$ cat config.mk
export PLATFORM = asap7
export DESIGN_NAME = datacache_line_adapter
export DESIGN_NICKNAME = d
export VERILOG_FILES = /design/src/rtl/datacache_line_adapter.sv
export SDC_FILE = /design/constraint.sdc
export NUM_CORES = 1
export LEC_CHECK = 0
export BUFFER_PORTS_ARGS = -buffer_cell BUFx4_ASAP7_75t_R
export CORE_AREA = 1 1 45.6 45.8
export CORNER = TC
export DETAILED_ROUTE_END_ITERATION = 6
export DIE_AREA = 0 0 46.6 46.8
export GPL_ROUTABILITY_DRIVEN = 0
export GPL_TIMING_DRIVEN = 0
export SLEW_MARGIN = 30
export SYNTH_ARGS = -nofsm -noshare
export SYNTH_HDL_FRONTEND = slang
export SYNTH_SLANG_ARGS = --single-unit
$ cat constraint.sdc
# times in ps, capacitances in fF
create_clock -name clk -period 370 [get_ports clk]
set_input_delay 55.5 -clock clk [delete_from_list [all_inputs] [get_ports clk]]
set_output_delay 55.5 -clock clk [all_outputs]
set_load 0.5 [all_outputs]
$ cat src/rtl/datacache_line_adapter.sv
`default_nettype none
// ============================================================================
//  Module      : datacache_line_adapter
//  Description : Bridge between the L1 data cache and the memory-side bus.
//                Combinational word path (word <-> line steering and
//                byte-enable expansion) plus a burst engine that moves whole
//                lines as LINE_W/BEAT_W beats under a per-beat handshake.
//  Revision    : 1.0  initial release
// ============================================================================
module datacache_line_adapter #(
   parameter int LINE_W = 256,
   parameter int WORD_W = 32,
   parameter int BEAT_W = 64,
   parameter int ADDR_W = 32
) (
   input  logic                  clk,
   input  logic                  rst_n,
   // word path
   input  logic [ADDR_W-1:0]     word_addr,
   input  logic [WORD_W-1:0]     word_wdata,
   input  logic [WORD_W/8-1:0]   word_be,
   input  logic [LINE_W-1:0]     line_data_in,
   output logic [LINE_W-1:0]     word_wdata_line,
   output logic [LINE_W/8-1:0]   word_be_line,
   output logic [WORD_W-1:0]     word_rdata,
   // cache-side line requests
   input  logic                  line_read,
   input  logic                  line_write,
   input  logic [ADDR_W-1:0]     line_addr,
   input  logic [LINE_W-1:0]     line_wdata,
   output logic [LINE_W-1:0]     line_rdata,
   output logic                  line_resp,
   // memory-side burst port
   output logic                  mem_read,
   output logic                  mem_write,
   output logic [ADDR_W-1:0]     mem_addr,
   output logic [BEAT_W-1:0]     mem_wdata,
   input  logic [BEAT_W-1:0]     mem_rdata,
   input  logic                  mem_resp
);

   localparam int BEATS  = LINE_W / BEAT_W;
   localparam int WPL    = LINE_W / WORD_W;
   localparam int WBYTES = WORD_W / 8;
   localparam int LBYTES = LINE_W / 8;
   localparam int OFF    = $clog2(LBYTES);
   localparam int WB     = $clog2(WBYTES);
   localparam int CW     = (BEATS > 1) ? $clog2(BEATS) : 1;

   localparam bit LINE_POW2 = (LINE_W >= 8) && ((LINE_W & (LINE_W - 1)) == 0);
   localparam bit WORD_POW2 = (WORD_W >= 8) && ((WORD_W & (WORD_W - 1)) == 0);
   localparam bit BEAT_POW2 = (BEAT_W >= 8) && ((BEAT_W & (BEAT_W - 1)) == 0);

   // ------------------------------------------------------------------------
   // Elaboration-time parameter sanity
   // ------------------------------------------------------------------------
   if (!LINE_POW2 || !WORD_POW2 || !BEAT_POW2) begin : g_err_pow2
      $error("datacache_line_adapter: LINE_W, WORD_W and BEAT_W must be powers of two (>= 8)");
   end
   if ((LINE_W % BEAT_W) != 0) begin : g_err_beat_div
      $error("datacache_line_adapter: LINE_W must be a multiple of BEAT_W");
   end
   if (BEATS < 2) begin : g_err_beats
      $error("datacache_line_adapter: a line must span at least two beats");
   end
   if ((LINE_W % WORD_W) != 0) begin : g_err_word_div
      $error("datacache_line_adapter: LINE_W must be a multiple of WORD_W");
   end
   if (ADDR_W <= OFF) begin : g_err_addr
      $error("datacache_line_adapter: ADDR_W must exceed the line offset width");
   end

   // Address bits outside the word-slot / line-tag fields are intentionally
   // not consumed; fold them into one sink so the intent is explicit.
   logic unused_addr_bits;
   assign unused_addr_bits = ^{word_addr, line_addr};

   // ------------------------------------------------------------------------
   // Word path (purely combinational, independent of the burst engine)
   // ------------------------------------------------------------------------
   assign word_wdata_line = {WPL{word_wdata}};

   if (WPL > 1) begin : g_multi_word
      logic [OFF-WB-1:0] slot;
      assign slot         = word_addr[OFF-1:WB];
      assign word_rdata   = line_data_in[int'(slot)*WORD_W +: WORD_W];
      assign word_be_line = {{(LBYTES-WBYTES){1'b0}}, word_be} << (int'(slot)*WBYTES);
   end else begin : g_single_word
      assign word_rdata   = line_data_in;
      assign word_be_line = word_be;
   end

   // ------------------------------------------------------------------------
   // Burst engine
   // ------------------------------------------------------------------------
   typedef enum logic [1:0] {
      IDLE = 2'd0,
      RD   = 2'd1,
      WR   = 2'd2,
      DONE = 2'd3
   } state_t;

   state_t                 state;
   logic [CW-1:0]          cnt;
   logic [LINE_W-1:0]      line_buf;
   logic [ADDR_W-OFF-1:0]  addr_hi;
   logic                   last_beat;

   assign last_beat  = (cnt == CW'(BEATS - 1));

   // Memory sees the latched line address with the offset forced to zero;
   // the write beat is whatever slice the beat counter points at, so it
   // naturally holds across response gaps.
   assign mem_addr   = {addr_hi, {OFF{1'b0}}};
   assign mem_wdata  = line_buf[int'(cnt)*BEAT_W +: BEAT_W];
   assign line_rdata = line_buf;

   // Sequence one line transfer; mem_read/mem_write/line_resp are registered
   // so none of them depends combinationally on mem_resp.
   always_ff @(posedge clk or negedge rst_n) begin
      if (!rst_n) begin
         state     <= IDLE;
         cnt       <= '0;
         line_buf  <= '0;
         addr_hi   <= '0;
         mem_read  <= 1'b0;
         mem_write <= 1'b0;
         line_resp <= 1'b0;
      end else begin
         case (state)
            IDLE: begin
               // write-back wins when both requests arrive together
               if (line_write) begin
                  line_buf  <= line_wdata;
                  addr_hi   <= line_addr[ADDR_W-1:OFF];
                  cnt       <= '0;
                  mem_write <= 1'b1;
                  state     <= WR;
               end else if (line_read) begin
                  addr_hi   <= line_addr[ADDR_W-1:OFF];
                  cnt       <= '0;
                  mem_read  <= 1'b1;
                  state     <= RD;
               end
            end
            RD: begin
               if (mem_resp) begin
                  line_buf[int'(cnt)*BEAT_W +: BEAT_W] <= mem_rdata;
                  if (last_beat) begin
                     cnt       <= '0;
                     mem_read  <= 1'b0;
                     line_resp <= 1'b1;
                     state     <= DONE;
                  end else begin
                     cnt <= cnt + 1'b1;
                  end
               end
            end
            WR: begin
               if (mem_resp) begin
                  if (last_beat) begin
                     cnt       <= '0;
                     mem_write <= 1'b0;
                     line_resp <= 1'b1;
                     state     <= DONE;
                  end else begin
                     cnt <= cnt + 1'b1;
                  end
               end
            end
            DONE: begin
               line_resp <= 1'b0;
               state     <= IDLE;
            end
            default: begin
               state <= IDLE;
            end
         endcase
      end
   end

endmodule
`default_nettype wire

==> insert_results.sql, run 1 <==
INSERT INTO impl_metrics (metric_group, metric, value, unit) VALUES
('die', 'io_pins', '1356', ''),
('sta', 'slew_headroom', '13.3', '%'),
('global_route', 'first_pass_grt_wire_length', '23900', 'µm'),
('pwr', 'vdd.ir_drop.worst', '4810', 'µV'),
('global_route', 'grt_use_total', '9.65', '%'),
('logic_synthesis', 'synth_sequential_area_ratio', '36.4', '%'),
('routing', 'detail_route.first_pass.iterations', '5', ''),
('sta', 'timing.final.crit_share', '111', '%'),
('pwr', 'static-leakage-power', '408', 'nW'),
('global_route', 'overflow', '0', ''),
('sta', 'setup-violations-final', '64', ''),
('job', 'maxCapViolations', '0', ''),
('die', 'die_span_y', '46.8', 'µm'),
('status', 'run_status', 'complete, but fails checks', ''),
('sta', 'period_needed', '409', 'ps'),
('logic_synthesis', 'avgSynthCellArea', '0.124', 'µm²'),
('die', 'floorplan.die.width', '46.6', 'µm'),
('routing', 'routed_wl', '18500', 'µm'),
('critical_path', 'cp-end-kind', 'primary output', ''),
('logic_synthesis', 'yosys.cell_types.count', '29', ''),
('final_layout', 'flow.area_growth_from_synthesis', '58.5', '%'),
('routing', 'drc', '0', ''),
('routing', 'm3_wirelength', '7040', 'µm'),
('routing', 'wl_m2', '6680', 'µm'),
('critical_path', 'critical_path.startpoint', 'cnt[0]$_DFFE_PN0P_', ''),
('routing', 'iteration_0_drc_markers', '1200', ''),
('die', 'dieArea', '0.00218', 'mm²'),
('clock_network', 'ctsLongestPathBuffers', '3', ''),
('final_layout', 'most_frequent_standard_cell_in_the_layout_excluding_fill_and_tap_cells', 'BUFx4_ASAP7_75t_R', ''),
('pwr', 'power-per-cell-area', '16200', 'mW/mm²'),
('clock_network', 'cts_buffers', '20', ''),
('clock_network', 'tritoncts', 'done', ''),
('final_layout', 'ant_diodes', '0', ''),
('logic_synthesis', 'post_synthesis_cell_area', '302', 'µm²'),
('sta', 'max_slew.worst_pin.slew', '277', 'ps'),
('sta', 'setup_total_negative_slack', '-1756', 'ps'),
('final_layout', 'final_core_util', '24.1', '%'),
('die', 'initial_core_utilization', '15.2', '%'),
('routing', 'vias_per_cell', '7.48', ''),
('sta', 'fmax', '2440', 'MHz'),
('clock_network', 'worst_setup_hold_path_clk_slew', '17', 'ps'),
('critical_path', 'crit_path_max_fanout', '10', ''),
('global_route', 'grt_pass1_vias', '29464', ''),
('pwr', 'total_power', '7.77', 'mW'),
('placed_design', 'hpwl', '15500', 'µm'),
('placed_design', 'numPortBuffers', '1282', ''),
('critical_path', 'crit_required', '315', 'ps'),
('sta', 'fin_worst_skew', '6.32', 'ps'),
('clock_network', 'cts-root-buf', 'BUFx16f_ASAP7_75t_R', ''),
('critical_path', 'setup.worst_path.class', 'reg2out', ''),
('die', 'core_area', '0.00198', 'mm²'),
('clock_network', 'clock_latency', '83', 'ps'),
('die', 'floorplan.rows', '165', ''),
('sta', 'hold_violations', '0', ''),
('placed_design', 'place.detailed.instances', '4431', ''),
('routing', 'm4RoutedLength', '3350', 'µm'),
('sta', 'grt_setup_unrepaired', 'yes', ''),
('clock_network', 'cts_num_sinks', '290', ''),
('final_layout', 'post_route_cells_drive_above_1_share', '59.3', '%'),
('status', 'violations_in_the_final_reports', 'negative setup slack', ''),
('sta', 'worst_slack', '-39.3', 'ps'),
('logic_synthesis', 'synth_warnings', '1', ''),
('routing', 'drt-wirelength-per-cell', '4.10', 'µm'),
('sta', 'maxSlewViolCount', '0', ''),
('critical_path', 'critical_path_arrival', '354', 'ps'),
('routing', 'detailroute.via_count', '33777', ''),
('routing', 'ant_nets', '0', ''),
('critical_path', 'worst_r2r_startpoint', 'cnt[0]$_DFFE_PN0P_', ''),
('logic_synthesis', 'postSynthRegisterBits', '290', ''),
('final_layout', 'most-common-layout-cells', 'BUFx4_ASAP7_75t_R (1267), BUFx2_ASAP7_75t_R (422), AO21x1_ASAP7_75t_R (345)', ''),
('final_layout', 'finish.cell_count_without_fillers', '4515', ''),
('worst_hold_path', 'worst_min_path_start', 'line_addr[16]', ''),
('logic_synthesis', 'syn_inst', '2440', ''),
('clock_network', 'cts.htree.levels', '1', ''),
('critical_path', 'setup.worst_path.start_class', 'register', ''),
('worst_hold_path', 'min-delay-path-class', 'in2reg', ''),
('global_route', 'maximum_number_of_pins_on_one_net_before_global_route_repair', '87', ''),
('final_layout', 'finalNetCount', '4769', '');
## where the power goes
part,leakage [nW],internal [mW],switching (mW)
combinational,338,2.67,2.18
clock,16.5,0.585,0.398
sequential,53.7,1.67,0.260
## synth_stat cells
cell	number	area (µm²)
AO21x1_ASAP7_75t_R	348	30.4
NAND2x1_ASAP7_75t_R	66	5.77
OA22x2_ASAP7_75t_R	2	0.292
INVx1_ASAP7_75t_R	292	12.8
NOR2x2_ASAP7_75t_R	1	0.146
AND3x1_ASAP7_75t_R	29	2.54
BUFx6f_ASAP7_75t_R	7	1.02
AO221x1_ASAP7_75t_R	256	37.3
XNOR2x2_ASAP7_75t_R	1	0.160
BUFx4f_ASAP7_75t_R	1	0.117
TIELOx1_ASAP7_75t_R	1	0.0437
OA21x2_ASAP7_75t_R	261	26.6
AND2x4_ASAP7_75t_R	1	0.146
BUFx2_ASAP7_75t_R	429	31.3
NOR2x1_ASAP7_75t_R	93	8.14
AOI21x1_ASAP7_75t_R	1	0.117
INVx3_ASAP7_75t_R	1	0.0729
AND2x2_ASAP7_75t_R	171	15.0
OR2x2_ASAP7_75t_R	32	2.80
XOR2x2_ASAP7_75t_R	1	0.160
AOI22x1_ASAP7_75t_R	1	0.146
OAI21x1_ASAP7_75t_R	6	0.700
OA211x2_ASAP7_75t_R	98	11.4
TIEHIx1_ASAP7_75t_R	1	0.0437
OR3x1_ASAP7_75t_R	1	0.0875
INVx2_ASAP7_75t_R	1	0.0583
DFFASRHQNx1_ASAP7_75t_R	290	110
BUFx3_ASAP7_75t_R	38	3.32
AND4x1_ASAP7_75t_R	10	1.02
## what timing repair did
item	CTS	global route
resized for setup	138	8
pin swaps	11	12
setup endpoints to repair	94	144
setup buffers	5	3
cloned	5	0
hold endpoints to repair	78	0
hold buffers	34	0
## layer usage
layer / global-route usage (%) / share of wire, % / vias up
M1: - / - / 11198
M2: 21.4 / 36 / 17913
M3: 15.8 / 38 / 3707
M4: 6.85 / 18 / 937
M5: 4.17 / 7.7 / 12
M6: 0.0256 / 0.049 / 10
M7: 0.0427 / 0.070 / -
## area by class of cell
cell class	instances	area, µm²
timing repair buffer	1334	137
inverter	294	13.0
buffer	474	38.4
sequential	290	110
clock buffer	28	9.45
fill	8717	1510
tie	295	12.9
multi-input combinational	1379	144
clock inverter	8	1.56
tap	413	12.0
## worst paths after layout
path                                                    end  slack, ps  cells after the start
min in group asynchronous       line_rdata[174]$_DFFE_PN0P_         15                      3
worst min-delay path                addr_hi[11]$_DFFE_PN0P_         13                      3
max in group asynchronous       line_rdata[246]$_DFFE_PN0P_        264                      3
worst max register to register  line_rdata[102]$_DFFE_PN0P_          9                      9
worst min register to register        mem_write$_DFFE_PN0P_         58                      1
worst max-delay path                          mem_wdata[42]        -39                      6
## state kept, by name, indices dropped and copies added (netlist names)
register    count
mem_read        1
line_rdata    256
addr_hi        27
cnt             2
line_resp       1
mem_write       1
state           2
## kinds of logic after synthesis
kind of cell    synth area share (%)
compound gates                  35.5
buf+inv                         16.1
simple gates                    11.8
flops                           36.4
xor+xnor                       0.106
other cells                   0.0290
## per-stage QoR
step | hold slack (ps) | setup slack, ps | cell area [µm²]
2_1_floorplan | 34.3 | 82.1 | 314
3_3_place_gp | 56.7 | -42.1 | 457
3_5_place_dp | 57.9 | -32.3 | 459
4_1_cts | 0.119 | -49.5 | 477
5_1_grt | 4.54 | -56.5 | 478
6_report | 13.2 | -39.3 | 478
## critical path, cell delays in order, from the launching register on
cell and delay, ps:
DFFASRHQNx1_ASAP7_75t_R 66, BUFx6f_ASAP7_75t_R 30, BUFx4f_ASAP7_75t_R 34, BUFx6f_ASAP7_75t_R 34, AO21x1_ASAP7_75t_R 33, AO21x1_ASAP7_75t_R 29
BUFx4_ASAP7_75t_R 28
Power figures use the tool's default switching activity.
==> run 2, diff against run 1 <==
CORE_AREA = 1 1 45.2 45.4   (was 1 1 45.6 45.8)
DIE_AREA = 0 0 46.2 46.4   (was 0 0 46.6 46.8)
SKIP_LAST_GASP = 1   (was not set)
==> run 2 against run 1 <==
The flow still finishes with violations (negative setup slack); sequential cell count unchanged; worst setup slack got worse by 1.4 ps; die area is 1.7% lower; sequential share of layout area shrank 0.42 points; first-iteration DRC count down 0.83%; cell count grew 0.71%; critical path depth increased by 1; critical path type unchanged.
==> insert_results.sql, run 2 (synthesis results as in run 1) <==
INSERT INTO impl_metrics (metric_group, metric, value, unit) VALUES
('job', 'maxCapViolations', '0', ''),
('final_layout', 'most_frequent_standard_cell_in_the_layout_excluding_fill_and_tap_cells', 'BUFx4_ASAP7_75t_R', ''),
('die', 'core_area', '0.00196', 'mm²'),
('routing', 'm3_wirelength', '7200', 'µm'),
('critical_path', 'critical_path.most_common_cell', 'BUFx12f_ASAP7_75t_R', ''),
('routing', 'ant_nets', '0', ''),
('final_layout', 'ant_diodes', '0', ''),
('routing', 'routed_wl', '18900', 'µm'),
('critical_path', 'crit_path_cell_trace', 'BUFx6f > BUFx12f > BUFx12f > NAND2x2 > OA211x2 > AO21x1 > BUFx4f', ''),
('placed_design', 'numPortBuffers', '1282', ''),
('die', 'floorplan.rows', '164', ''),
('routing', 'iteration_0_drc_markers', '1190', ''),
('final_layout', 'finalNetCount', '4803', ''),
('routing', 'm4RoutedLength', '3460', 'µm'),
('critical_path', 'setup.worst_path.start_class', 'register', ''),
('clock_network', 'cts-root-buf', 'BUFx16f_ASAP7_75t_R', ''),
('sta', 'maxSlewViolCount', '0', ''),
('sta', 'hold_violations', '0', ''),
('clock_network', 'worst_setup_hold_path_clk_slew', '16', 'ps'),
('sta', 'fmax', '2430', 'MHz'),
('final_layout', 'multi_input_logic_area', '144', 'µm²'),
('final_layout', 'flow.area_growth_from_synthesis', '61.4', '%'),
('worst_hold_path', 'min-delay-path-class', 'in2async', ''),
('clock_network', 'ctsLongestPathBuffers', '3', ''),
('status', 'run_status', 'complete, but fails checks', ''),
('clock_network', 'cts_num_sinks', '290', ''),
('final_layout', 'layout.filler_cells', '8586', ''),
('sta', 'setup-violations-final', '66', ''),
('pwr', 'power-per-cell-area', '16500', 'mW/mm²'),
('sta', 'period_needed', '411', 'ps'),
('die', 'floorplan.die.width', '46.2', 'µm'),
('critical_path', 'number_of_buffers_and_inverters_on_the_critical_path', '4', ''),
('placed_design', 'dpl-instance-area', '459', 'µm²'),
('final_layout', 'largest_register_ff_count', '256', ''),
('clock_network', 'cts_buffers', '21', ''),
('die', 'dieArea', '0.00214', 'mm²'),
('sta', 'grt_setup_unrepaired', 'yes', ''),
('critical_path', 'ff2ff_setup_slack', '-0.4', 'ps'),
('critical_path', 'crit_required', '315', 'ps'),
('sta', 'timing.final.crit_share', '111', '%'),
('global_route', 'overflow', '0', ''),
('die', 'die_span_y', '46.4', 'µm'),
('die', 'initial_core_utilization', '15.4', '%'),
('global_route', 'grt_use_total', '9.94', '%'),
('die', 'io_pins', '1356', ''),
('sta', 'max_slew.worst_pin.slew', '218', 'ps'),
('critical_path', 'cp-end-kind', 'primary output', ''),
('clock_network', 'tritoncts', 'done', ''),
('status', 'violations_in_the_final_reports', 'negative setup slack', ''),
('sta', 'fin_worst_skew', '10.3', 'ps'),
('routing', 'drt-wirelength-per-cell', '4.15', 'µm'),
('sta', 'slew_headroom', '31.9', '%'),
('routing', 'drc', '0', ''),
('clock_network', 'clock_latency', '85', 'ps'),
('final_layout', 'layout.cell_area.non_filler', '487', 'µm²'),
('critical_path', 'crit_path_max_fanout', '7', ''),
('critical_path', 'worst_r2r_startpoint', 'cnt[0]$_DFFE_PN0P_', ''),
('pwr', 'total_power', '8.04', 'mW'),
('global_route', 'first_pass_grt_wire_length', '24200', 'µm'),
('critical_path', 'critical-path-max-stage-delay', '64', 'ps'),
('global_route', 'grt_pass1_vias', '29329', ''),
('routing', 'detailroute.via_count', '34074', ''),
('critical_path', 'critPathSlowestCell', 'DFFASRHQNx1_ASAP7_75t_R', ''),
('pwr', 'static-leakage-power', '423', 'nW'),
('placed_design', 'hpwl', '15600', 'µm'),
('pwr', 'vdd.ir_drop.worst', '5060', 'µV'),
('final_layout', 'most-common-layout-cells', 'BUFx4_ASAP7_75t_R (1238), BUFx2_ASAP7_75t_R (426), AO21x1_ASAP7_75t_R (343)', ''),
('routing', 'detail_route.first_pass.iterations', '5', ''),
('clock_network', 'cts.htree.levels', '1', ''),
('critical_path', 'critical_path.startpoint', 'cnt[0]$_DFFE_PN0P_', ''),
('final_layout', 'regArea', '110', 'µm²'),
('global_route', 'maximum_number_of_pins_on_one_net_before_global_route_repair', '85', ''),
('routing', 'wl_m2', '6610', 'µm'),
('sta', 'worst_slack', '-40.7', 'ps'),
('critical_path', 'setup.worst_path.class', 'reg2out', ''),
('routing', 'vias_per_cell', '7.49', ''),
('final_layout', 'post_route_cells_drive_above_1_share', '59.8', '%'),
('critical_path', 'critical_path_arrival', '355', 'ps'),
('critical_path', 'worst_path_dominant_cell_family', 'buffers and inverters', '');
## run 2: path summary, 6_finish.rpt
path | to | cells past startpoint
min in group clk | addr_hi[24]$_DFFE_PN0P_ | 3
hold reg to reg | mem_write$_DFFE_PN0P_ | 1
setup / recovery | mem_wdata[41] | 7
hold / removal | line_rdata[132]$_DFFE_PN0P_ | 3
max in group asynchronous | line_rdata[7]$_DFFE_PN0P_ | 5
setup reg to reg | line_rdata[81]$_DFFE_PN0P_ | 7
## run 2: area by class of cell
class | instances | share of cell area, %
Multi-Input combinational cell | 1379 | 29.6
Timing Repair Buffer | 1367 | 29.3
Sequential cell | 290 | 22.6
Buffer | 474 | 8.37
Inverter | 294 | 2.66
Tie cell | 295 | 2.65
Tap cell | 411 | 2.46
Clock buffer | 26 | 1.96
Clock inverter | 11 | 0.398
## run 2: worst register-to-register path, stage by stage, from the launching register on
cell and delay [ps]:
DFFASRHQNx1_ASAP7_75t_R 66, BUFx6f_ASAP7_75t_R 31, BUFx3_ASAP7_75t_R 32, INVx2_ASAP7_75t_R 15, AND4x1_ASAP7_75t_R 38, OA21x2_ASAP7_75t_R 50
BUFx2_ASAP7_75t_R 81, OA21x2_ASAP7_75t_R 37
## run 2: timing repair
item,CTS,global route
pin swaps,11,27
setup buffers,6,20
hold buffers,39,0
cloned,9,6
gates resized for setup,170,85
setup endpoints to repair,99,216
hold endpoints to repair,81,0
## run 2: routing by layer
| metal | global-route usage, % | vias up |
|---|---|---|
| M1 | - | 11266 |
| M2 | 21.5 | 18004 |
| M3 | 16.3 | 3759 |
| M4 | 7.38 | 1021 |
| M5 | 4.48 | 18 |
| M6 | 0.135 | 6 |
| M7 | 0 | - |
## run 2: metrics by stage
step           hold WS [ps]  util (%)  setup WS, ps  TNS, ps  cells
2_1_floorplan          34.3         -          82.1        0   2733
3_3_place_gp           56.6      23.4         -66.7    -5755   4426
3_5_place_dp           58.5      23.5         -25.7     -848   4429
4_1_cts              0.0860      24.6         -49.8    -3033   4520
5_1_grt                3.28      24.9         -59.2    -3334   4547
6_report               9.96      24.9         -40.7    -2096   4547
## run 2: where the power goes
group,total (mW),internal [mW],leakage [nW],switching (mW)
Combinational,5.09,2.85,352,2.24
Sequential,1.93,1.67,53.7,0.265
Clock,1.02,0.600,17.2,0.417
